--- src/rtl/cdc_hsk_sender.sv ---
// Source-side four-phase request/acknowledge driver feeding a handshake synchronizer.
// Optional handshake watchdog is compiled in when CDC_HSK_SENDER_TIMEOUT_EN is defined.
`timescale 1ns/1ps
module cdc_hsk_sender #(
    parameter int WIDTH          = 16,
    parameter int TIMEOUT_CYCLES = 1024
) (
    input  logic             src_clk,
    input  logic             src_rst,
    input  logic [WIDTH-1:0] s_data,
    input  logic             s_valid,
    output logic             s_ready,
    output logic [WIDTH-1:0] src_in,
    output logic             src_send,
    input  logic             src_rcv,
    output logic             busy,
    output logic [31:0]      sent_count,
    output logic             timeout_err
);

    localparam logic [1:0] IDLE         = 2'd0;
    localparam logic [1:0] SEND         = 2'd1;
    localparam logic [1:0] WAIT_RCV_LOW = 2'd2;

    logic [1:0]       state;
    logic [1:0]       state_nxt;
    logic             hold_valid;
    logic [WIDTH-1:0] hold_data;
    logic             load;
    logic             accept;
    logic             hsk_done;

    assign load     = hold_valid && (state == IDLE);
    assign s_ready  = !hold_valid || load;
    assign accept   = s_valid && s_ready;
    assign hsk_done = (state == WAIT_RCV_LOW) && !src_rcv;
    assign busy     = hold_valid || (state != IDLE);

    // Holding register: refilled in the same cycle it drains into src_in.
    always_ff @(posedge src_clk or posedge src_rst) begin
        if (src_rst) begin
            hold_valid <= 1'b0;
        end else if (accept) begin
            hold_valid <= 1'b1;
        end else if (load) begin
            hold_valid <= 1'b0;
        end
    end

    always_ff @(posedge src_clk) begin
        if (accept) begin
            hold_data <= s_data;
        end
    end

    // src_rcv is only looked at in SEND and WAIT_RCV_LOW.
    always_comb begin
        state_nxt = state;
        case (state)
            IDLE:         if (load)     state_nxt = SEND;
            SEND:         if (src_rcv)  state_nxt = WAIT_RCV_LOW;
            WAIT_RCV_LOW: if (!src_rcv) state_nxt = IDLE;
            default:                    state_nxt = IDLE;
        endcase
    end

    always_ff @(posedge src_clk or posedge src_rst) begin
        if (src_rst) begin
            state    <= IDLE;
            src_send <= 1'b0;
            src_in   <= '0;
        end else begin
            state    <= state_nxt;
            src_send <= (state_nxt == SEND);
            if (load) begin
                src_in <= hold_data;
            end
        end
    end

    always_ff @(posedge src_clk or posedge src_rst) begin
        if (src_rst) begin
            sent_count <= 32'd0;
        end else if (hsk_done) begin
            sent_count <= sent_count + 32'd1;
        end
    end

`ifdef CDC_HSK_SENDER_TIMEOUT_EN
    localparam logic [31:0] TIMEOUT_LIMIT = 32'(TIMEOUT_CYCLES);

    logic [31:0] hsk_cycles;
    logic        in_hsk;

    assign in_hsk = (state != IDLE);

    // Counter saturates at the limit so a stuck handshake cannot wrap it.
    always_ff @(posedge src_clk or posedge src_rst) begin
        if (src_rst) begin
            hsk_cycles  <= 32'd0;
            timeout_err <= 1'b0;
        end else begin
            if (load) begin
                hsk_cycles <= 32'd0;
            end else if (in_hsk && (hsk_cycles != TIMEOUT_LIMIT)) begin
                hsk_cycles <= hsk_cycles + 32'd1;
            end
            if (in_hsk && (hsk_cycles + 32'd1 == TIMEOUT_LIMIT)) begin
                timeout_err <= 1'b1;
            end
        end
    end
`else
    // No watchdog: the threshold only matters when the counter exists.
    assign timeout_err = (TIMEOUT_CYCLES < 0) && 1'b0;
`endif

endmodule

--- config.mk ---
export PLATFORM = asap7
export DESIGN_NAME = cdc_hsk_sender
export DESIGN_NICKNAME = d
export VERILOG_FILES = /design/src/rtl/cdc_hsk_sender.sv
export SDC_FILE = /design/constraint.sdc
export NUM_CORES = 1
export LEC_CHECK = 0
export BUFFER_PORTS_ARGS = -buffer_cell BUFx3_ASAP7_75t_R
export CAP_MARGIN = 20
export CORE_UTILIZATION = 50
export CORNER = TC
export DETAILED_ROUTE_END_ITERATION = 12
export PLACE_DENSITY = 0.8
export SLEW_MARGIN = 20
export SYNTH_ARGS = -nofsm -noshare
export SYNTH_HDL_FRONTEND = slang
export SYNTH_SLANG_ARGS = --single-unit
--- constraint.sdc ---
# times in ps, capacitances in fF
create_clock -name src_clk -period 312 [get_ports src_clk]
set_input_delay 46.8 -clock src_clk [delete_from_list [all_inputs] [get_ports src_clk]]
set_output_delay 46.8 -clock src_clk [all_outputs]
set_load 2 [all_outputs]
Yosys cells after proc, flatten, opt, wreduce, memory -nomap -nowiden:

Cells that the tools add are included.

* register bits after elaboration: 68
* input port bits: 20
* logic and storage cells: 26

* add/sub/neg operators: 1
* eq/ne operators: 3
* muxes and demuxes: 6
* reduce and logical (&&, ||, !) cells: 10

Operator list (number)
* adder 32 x 1 -> 32 bit, second input constant: 1
* two-way mux 2 bit: 3
* one-hot mux 2 bit (3 select lines): 1
* == test 2 x 1 -> 1 bit, second input constant: 2
* nonzero test 2 bit: 2
* logical AND 1 bit: 3
* == test 2 bit, second input constant: 1
* zero test 1 bit: 2
* zero test 2 bit: 1
* logical OR 1 bit: 2
* two-way mux 1 bit: 2

Longest topological paths before layout:

Gate-level depths: netlist of the first run.

* depth in word-level cells: 5
* mapped depth: 7
* mapped depth without buffers: 5

Least setup slack after synthesis of the first run:

No wires, ideal clock.

* kind: flip-flop to flip-flop
* start: register sent_count[16]
* end: register sent_count[29]
* setup time: 26.5 ps
* data arrival time: 280.4 ps
* required time: 285.5 ps
* setup slack: 5.2 ps
* cell stages (with the launch flop): 6
* buffers on the path: 0
* path through: DFFASRHQNx1 -> OR3x2 -> OR5x1 -> OR5x1 -> OR5x1 -> XNOR2x1

* longest elaborated chain between the ends: 1

RTL lines
* from (decl): line 17 `output logic [31:0] sent_count,`
* from (signal assigned): line 85 `sent_count <= sent_count + 32'd1;`
* adder 32 x 1 -> 32 bit: line 85

Every way passes these cells.
A chain may end at the register's enable or synchronous reset.

Worst setup path in the final report of the first run:

* start: register sent_count[15]
* end: register sent_count[29]

The elaborated chain is that of the path after synthesis.

==> results of run 1 <==
final cells by class:
type | count | share of cell area [%]
flip-flops and latches | 67 | 41.0
tie cells | 52 | 3.88
clock inverters | 1 | 0.124
well taps | 68 | 3.38
clock buffers | 15 | 3.33
repair buffers | 108 | 15.8
inverters | 53 | 4.01
multi-input cells | 156 | 28.5
sequential cells by signal (all words and copies together) (netlist names):
signal and cells:
sent_count 32, hold_data 16, state 2, hold_valid 1, src_in 16
placed cells by master, fill, tap and decap left out, types with 4 or more instances in the layout:
| cell type | count |
|---|---|
| DFFASRHQNx1 | 51 |
| NAND2x1 | 18 |
| OR5x1 | 7 |
| XNOR2x2 | 20 |
| AO21x1 | 17 |
| OR4x1 | 9 |
| DFFHQNx1 | 16 |
| AND2x2 | 6 |
| OR3x1 | 17 |
| OAI21x1 | 4 |
| OA21x2 | 17 |
| BUFx3 | 89 |
| BUFx2 | 28 |
| XNOR2x1 | 7 |
| TIEHIx1 | 51 |
| INVx1 | 51 |
| OR2x2 | 6 |
| NOR2x1 | 20 |
cells by family (layout without fill, tap and decap cells):
kind of cell    Yosys count  after routing
other cells               2             52
simple gates             89             89
xor+xnor                 28             28
compound gates           39             39
buf+inv                  63            177
flops                    67             67
metrics by stage:
step           cells  setup slack (ps)  cell area, µm²
2_1_floorplan    338              5.16            46.1
3_3_place_gp     486              20.5            55.2
3_5_place_dp     486              9.10            55.2
4_1_cts          520              7.40            58.6
5_1_grt          520              3.28            58.6
6_report         520              6.37            58.6
routing by layer:
layer / vias to the layer above / global-route usage, %
M6: 0 / 0
M4: 37 / 3.90
M7: - / 0
M3: 167 / 14.1
M1: 1163 / -
M5: 0 / 2.75
M2: 1560 / 16.1
path summary, 6_finish.rpt:
kind	slack, ps	cells after the start	from	to
max	6	5	sent_count[15]	sent_count[29]
min	14	4	s_valid	hold_valid
max reg2reg	6	5	sent_count[15]	sent_count[29]
min reg2reg	59	2	hold_data[5]	src_in[5]
max in group asynchronous	237	2	src_rst	sent_count[9]
min in group asynchronous	26	2	src_rst	sent_count[7]
worst register-to-register path: cells and delay by family, from the launching register on:
family / cells / stage delay [ps]
xor gates and xnor gates: 1 / 15
DFF: 1 / 67
and+or+nand+nor: 4 / 205
power by group through the flow:
stage	sequential, mW	clock, mW	combinational [mW]
after floorplan	0.441	0	0.312
after global placement	0.436	0	0.447
after detailed placement	0.438	0	0.451
after CTS	0.430	0.204	0.456
after global routing	0.434	0.214	0.476
final	0.429	0.203	0.453
==> metrics.yaml, run 1 <==
detailed_routing:
  top_layer_used: "M5"
  viasPerCell: 5.63
  wl_m3_um: 344
  drt-initial-drc-count: 72
  vias: 2927
  wl_m2_um: 263
  post_drt_wl_per_cell_um: 1.41
  drt_wl_total_um: 732
  ant_nets: 0
  dr_wl_m4_um: 92
  dr.pass1.iters: 4
  drcViolationCount: 0
power_and_ir_drop:
  pwr-share-clk_pct: 18.7
  power_leakage_nw: 40.7
  totalPowerFinal_mw: 1.09
  combPwrFrac_pct: 41.8
  seq_power_share_pct: 39.5
  power_density_nw_per_um2: 18500
  intPower_uw: 731
  switching_share_pct: 32.6
  ir_worst_vdd_uv: 5160
  p_switching_uw: 354
critical_path:
  cp_top_family: "simple AND/OR/NAND/NOR gates"
  path_max_fanout: 3
  critPathKind: "reg -> reg"
  crit_chain: "OR4x1, OR5x1, OR5x1, OR5x1, XNOR2x1"
  critPathSlowestCell: "DFFASRHQNx1"
  setup.worst_path.start_class: "register"
  slowest_delay_ps: 67
  cp_data_required_time_ps: 355
  critPathCaptureType: "register"
  path_buf_inv: 0
  arrival_ps: 349
  path_common_cell: "OR5x1"
synthesis:
  synth-seq-cells: 67
  synth_comb_area_leader: "simple AND/OR/NAND/NOR gates"
  netlist_top_cells_count: "INVx1 (52), DFFASRHQNx1 (51), NOR2x1 (20), XNOR2x2 (20), NAND2x1 (18)"
  synth_compound_area_share_pct: 8.66
  synth_xor_area_share_pct: 10.5
  synth_ff_type: "DFFASRHQNx1"
  ys_seq_area_share_pct: 54.6
  synth_area_um2: 43.9
  synthTopCellsByArea: "DFFASRHQNx1 (44%), DFFHQNx1 (11%), XNOR2x2 (7.3%)"
  ys_types: 27
  synth-simple-area-share_pct: 18.9
  avgSynthCellArea_um2: 0.153
  yosys.area.top_type_share_pct: 44.0
  yosys_warnings: 1
  synthArstFlopShare_pct: 76.1
  synth_most_common_cell: "INVx1"
  postSynthCellCount: 288
  synthAdderAreaFrac_pct: 0
  yosysTopAreaCell: "DFFASRHQNx1"
global_routing:
  grt_overflow_total: 0
  grt_pass1_wl_um: 1210
  grt_max_degree: 52
  grt_use_total_pct: 7.43
  grt_pass1_vias: 2726
clock_network:
  cts_sinks: 67
  cts.clk_slew.worst_paths_ps: 34
  clk_latency_ps: 62
  ctsLongestPathBuffers: 2
  cts_max_level: 3
  post-cts-setup-buffers: 0
  clock-root-buffer: "BUFx2"
  cts_hold_buffers: 18
  numCtsBuffers: 9
  cts_resized: 0
  cts_tree: "done"
final_layout:
  area_delta_synth_final_pct: 33.3
  diodes: 0
  multi_input_area_um2: 16.7
  fill_cells: 413
  nNetsFinal: 467
  layout-drive-gt1-share_pct: 39.6
  fin_util_pct: 68.3
  seqCellArea_um2: 24.0
timing:
  fin_crit_sh_pct: 98.0
  fin_setup_tns_ps: 0
  skew_ps: 6.24
  setup-violations-final: 0
  slew_headroom_pct: 32.7
  rsz0062_at_grt: "false"
  slew_viol_final: 0
  worst_pin_slew_ps: 215
  fmax_mhz: 3270
  hold_viol_final: 0
  timing.hold.ws_ps: 13.5
  min_period_ps: 306
place:
  gp_congestion: 0.558
  dp_hpwl_um: 565
  io_buffers: 70
run_status:
  status: "complete, no violations"
worst_hold_path:
  worst_hold_path_type: "in -> reg"
floorplanning:
  core_um2: 85.8
  start_util_pct: 51.2
  io_pins: 72
  die_width_um: 11.4
  std_cell_rows: 34
  dieArea_um2: 129
  die_h_um: 11.4
flow_run:
  maxCapViolations: 0
Power figures use the tool's default switching activity.
==> run 2, diff against run 1 <==
- MAX_ROUTING_LAYER: unset -> M5
==> run 2 against run 1 <==
  * Clock skew is 0.47 ps higher
  * Critical endpoint is now sent_count[22]
  * Total power shrank 2.6%
  * Via count decreased by 1.2%
  * Die area is the same
  * Register-to-register slack gained 3 ps
  * Combinational power barely moved
  * Clock power down 13%
  * Sequential share of layout area up 0.33 points
==> metrics.yaml, run 2 (synthesized netlist as in run 1, its figures left out) <==
floorplanning:
  core_um2: 85.8
  die_h_um: 11.4
  dieArea_um2: 129
  std_cell_rows: 34
  die_width_um: 11.4
  start_util_pct: 51.2
  io_pins: 72
critical_path:
  crit_chain: "OR3x1, OR5x1, OR3x1, BUFx3, NOR2x1, XNOR2x2"
  slowest_delay_ps: 75
  rr_startpoint: "sent_count[5]"
  path_max_fanout: 6
  critPathCaptureType: "register"
  arrival_ps: 344
  critPathSlowestCell: "DFFASRHQNx1"
  cp_data_required_time_ps: 354
  setup.worst_path.start_class: "register"
  path_common_cell: "OR3x1"
  critPathKind: "reg -> reg"
  startpoint: "sent_count[5]"
timing:
  min_period_ps: 302
  fmax_mhz: 3310
  fin_ws_ps: 9.71
  slew_headroom_pct: 30.2
  fin_setup_tns_ps: 0
  fin_crit_sh_pct: 96.9
  slew_viol_final: 0
  setup-violations-final: 0
  hold_viol_final: 0
  skew_ps: 6.71
  rsz0062_at_grt: "false"
  worst_pin_slew_ps: 223
final_layout:
  layout_common_cells: "BUFx3 (89), INVx1 (51), DFFASRHQNx1 (51), TIEHIx1 (51), BUFx2 (29)"
  fill_cells: 414
  nNetsFinal: 465
  largestRegisters: "sent_count x32, hold_data x16, src_in x16"
  diodes: 0
  largest-register: "sent_count"
  fin_cells: 518
  final_common_cell: "BUFx3"
  area_delta_synth_final_pct: 32.2
  largest_register_ffs: 32
  layout-drive-gt1-share_pct: 39.3
clock_network:
  cts.clk_slew.worst_paths_ps: 33
  cts_sinks: 67
  cts_tree: "done"
  numCtsBuffers: 9
  ctsLongestPathBuffers: 2
  cts_resized: 0
  clk_latency_ps: 61
  cts_max_level: 3
  clock-root-buffer: "BUFx2"
power_and_ir_drop:
  power_leakage_nw: 40.0
  power_density_nw_per_um2: 18200
  totalPowerFinal_mw: 1.06
  ir_worst_vdd_uv: 5410
detailed_routing:
  dr.pass1.iters: 2
  viasPerCell: 5.58
  drcViolationCount: 0
  post_drt_wl_per_cell_um: 1.40
  drt_wl_total_um: 725
  drt-initial-drc-count: 50
  ant_nets: 0
  vias: 2893
global_routing:
  grt_busiest_layer: "M2"
  m3_usage_pct: 14.2
  grt_overflow_total: 0
  grtUsagem2_pct: 16.9
  grt_use_total_pct: 9.57
  grt_pass1_vias: 2747
  grt_pass1_wl_um: 1210
  grt_max_degree: 52
  m4_usage_pct: 2.59
worst_hold_path:
  worstHoldStart: "s_data[1]"
  worst_hold_path_type: "in -> reg"
place:
  preCtsSetupSlack_ps: 17.2
  io_buffers: 70
  gp_congestion: 0.611
  dp_hpwl_um: 564
  place_inst: 486
flow_run:
  maxCapViolations: 0
run_status:
  status: "complete, no violations"
run 2: changes by cell type in the layout (fill, tap and decap cells not counted), sizes merged:
cell	delta
BUF	-1
INV	-1
run 2: cell type report:
cell class / instances / area (µm²) / area share (%)
flip-flops and latches: 67 / 24.0 / 41.3
multi-input cells: 156 / 16.7 / 28.8
repair buffers: 106 / 9.10 / 15.7
inverters: 53 / 2.35 / 4.04
tie cells: 52 / 2.27 / 3.91
well taps: 68 / 1.98 / 3.41
clock buffers: 16 / 1.71 / 2.94
run 2: final timing paths:
| path | endpoint | slack [ps] | depth (start not counted) |
|---|---|---|---|
| setup reg to reg | sent_count[22] | 10 | 6 |
| hold / removal | hold_data[1] | 3 | 2 |
| setup / recovery | sent_count[22] | 10 | 6 |
| hold reg to reg | src_in[15] | 59 | 2 |
| max in group asynchronous | sent_count[25] | 231 | 2 |
| min in group asynchronous | sent_count[3] | 26 | 2 |
run 2: critical path, delay by kind of cell (launching register included):
family,cells,cell delay [ps]
buffers and inverters,1,31
XOR/XNOR,1,26
AND/OR/NAND/NOR,4,150
flip-flops,1,75
run 2: routing by layer:
| metal | wire [µm] | share of wire (%) |
|---|---|---|
| M7 | 0 | 0 |
| M6 | 0 | 0 |
| M5 | 30 | 4.1 |
| M4 | 82 | 11 |
| M3 | 343 | 47 |
| M2 | 270 | 37 |
run 2: per-stage QoR:
step           util (%)  hold WS [ps]  area (µm²)
2_1_floorplan         -          50.0        46.1
3_3_place_gp       64.4          66.2        55.2
3_5_place_dp       64.4          67.4        55.2
4_1_cts            66.9         0.522        57.4
5_1_grt            67.8         0.138        58.1
6_report           67.8          3.24        58.1
run 2: repair_timing:
action / in CTS / in global routing
hold buffers: 6 / 10
hold endpoints to repair: 6 / 10
setup buffers: 0 / 0
run 2: power by group:
part | internal [mW] | switching (mW)
Combinational | 0.241 | 0.211
Clock | 0.0920 | 0.0836
Sequential | 0.376 | 0.0535
Total | 0.709 | 0.348
==> run 3, diff against run 2 <==
==> constraint.sdc (replaced) <==
# times in ps, capacitances in fF
create_clock -name src_clk -period 312 [get_ports src_clk]
set_input_delay 62.4 -clock src_clk [delete_from_list [all_inputs] [get_ports src_clk]]
set_output_delay 62.4 -clock src_clk [all_outputs]
set_load 2 [all_outputs]
==> run 3 against run 2 <==
  * Sequential share of layout area grew 0.68 points
  * Setup slack lost 1.5 ps
  * Combinational power shrank 0.9%
  * Sequential cell count is the same
  * Total power grew 1.3%
  * Critical path depth shrank 1
  * Count of clock-buffer cells in the layout shrank 1
  * Clock power grew 11%
  * Sequential power is essentially flat
==> metrics.yaml, run 3 (synthesized netlist as in run 1, its figures left out) <==
run_status:
  status: "complete, no violations"
critical_path:
  cp_data_required_time_ps: 355
  path_max_fanout: 3
  critPathSlowestCell: "DFFASRHQNx1"
  cp_top_family: "simple AND/OR/NAND/NOR gates"
  ff2ff_setup_slack_ps: 8
  slowest_delay_ps: 67
  critPathCaptureType: "register"
  arrival_ps: 346
  critPathKind: "reg -> reg"
  startpoint: "sent_count[14]"
  setup.worst_path.start_class: "register"
  cp.depth: 5
  rr_worst_depth: 5
  path_buf_inv: 0
  crit_chain: "OR4x1, OR5x1, OR5x1, OR5x1, XNOR2x1"
  rr_startpoint: "sent_count[14]"
  timing.rr.end: "sent_count[29]"
  path_common_cell: "OR5x1"
timing:
  fin_ws_ps: 8.17
  rsz0062_at_grt: "false"
  setup-violations-final: 0
  worst_pin_slew_ps: 212
  fmax_mhz: 3290
  hold_viol_final: 0
  skew_ps: 6.16
  slew_viol_final: 0
  slew_headroom_pct: 33.8
  fin_setup_tns_ps: 0
  min_period_ps: 304
  fin_crit_sh_pct: 97.4
clock_network:
  numCtsBuffers: 9
  cts_max_level: 3
  cts_hold_buffers: 0
  cts.clk_slew.worst_paths_ps: 35
  cts_tree: "done"
  post-cts-setup-buffers: 0
  clock-root-buffer: "BUFx2"
  ctsLongestPathBuffers: 2
  cts_sinks: 67
  clk_latency_ps: 63
  cts_resized: 0
place:
  preCtsSetupSlack_ps: 14.1
  gp_congestion: 0.600
  io_buffers: 70
  dp_hpwl_um: 569
global_routing:
  grt_max_degree: 52
  grt_pass1_wl_um: 1230
  grt_overflow_total: 0
  grt_use_total_pct: 9.72
  grt_pass1_vias: 2804
detailed_routing:
  drt-initial-drc-count: 55
  ant_nets: 0
  dr.pass1.iters: 3
  viasPerCell: 5.76
  post_drt_wl_per_cell_um: 1.44
  vias: 2894
  drcViolationCount: 0
  drt_wl_total_um: 725
final_layout:
  largestRegisters: "sent_count x32, hold_data x16, src_in x16"
  diodes: 0
  layout_common_cells: "BUFx3 (89), INVx1 (51), DFFASRHQNx1 (51), TIEHIx1 (51)"
  layout-drive-gt1-share_pct: 37.1
  largest-register: "sent_count"
  area_delta_synth_final_pct: 30.1
  nNetsFinal: 449
  final_common_cell: "BUFx3"
  largest_register_ffs: 32
floorplanning:
  dieArea_um2: 129
  start_util_pct: 51.2
  die_width_um: 11.4
  die_h_um: 11.4
  io_pins: 72
  core_um2: 85.8
  std_cell_rows: 34
power_and_ir_drop:
  power_leakage_nw: 39.3
  power_density_nw_per_um2: 18700
  ir_worst_vdd_uv: 5300
worst_hold_path:
  worst_hold_path_type: "in -> reg"
  whs_endpoint: "hold_valid"
  hold_depth: 3
  worstHoldStart: "s_valid"
flow_run:
  maxCapViolations: 0
==> run 3: routing by layer <==
layer / GRT usage, % / wire length (µm)
M6: - / 0
M5: 2.98 / 32
M3: 14.2 / 344
M2: 16.7 / 272
M4: 2.97 / 76
M7: - / 0
==> run 3: through the flow <==
step	total power [mW]	hold slack, ps	instances	cell area [µm²]	utilization (%)
6_report	1.07	10.4	502	57.2	66.7
4_1_cts	1.08	8.30	502	57.2	66.7
3_3_place_gp	0.883	66.2	486	55.2	64.4
2_1_floorplan	0.753	65.6	338	46.1	-
3_5_place_dp	0.888	67.3	486	55.2	64.4
5_1_grt	1.11	4.55	502	57.2	66.7
==> run 3: power breakdown <==
group | leakage (nW) | switching, mW | internal, mW
sequential | 13.0 | 0.0524 | 0.376
combinational | 23.9 | 0.209 | 0.239
clock | 2.43 | 0.0890 | 0.106
total | 39.3 | 0.351 | 0.721
==> run 3: worst min-delay path, cell delays in order <==
cell     delay (ps)
BUFx3            14
INVx1             8
NAND2x1           8
==> run 3: how the worst max path moves through the flow <==
stage | to
after floorplan | sent_count[29]
after global placement | sent_count[29]
after detailed placement | sent_count[29]
after CTS | sent_count[29]
after global routing | sent_count[18]
final | sent_count[29]
==> run 3: layout make-up <==
type	instances	area, µm²
clock buffer	15	1.85
clock inverter	1	0.0729
fill	450	28.6
inverter	53	2.35
multi-input combinational	156	16.7
sequential	67	24.0
tap	68	1.98
tie	52	2.27
timing repair buffer	90	7.93
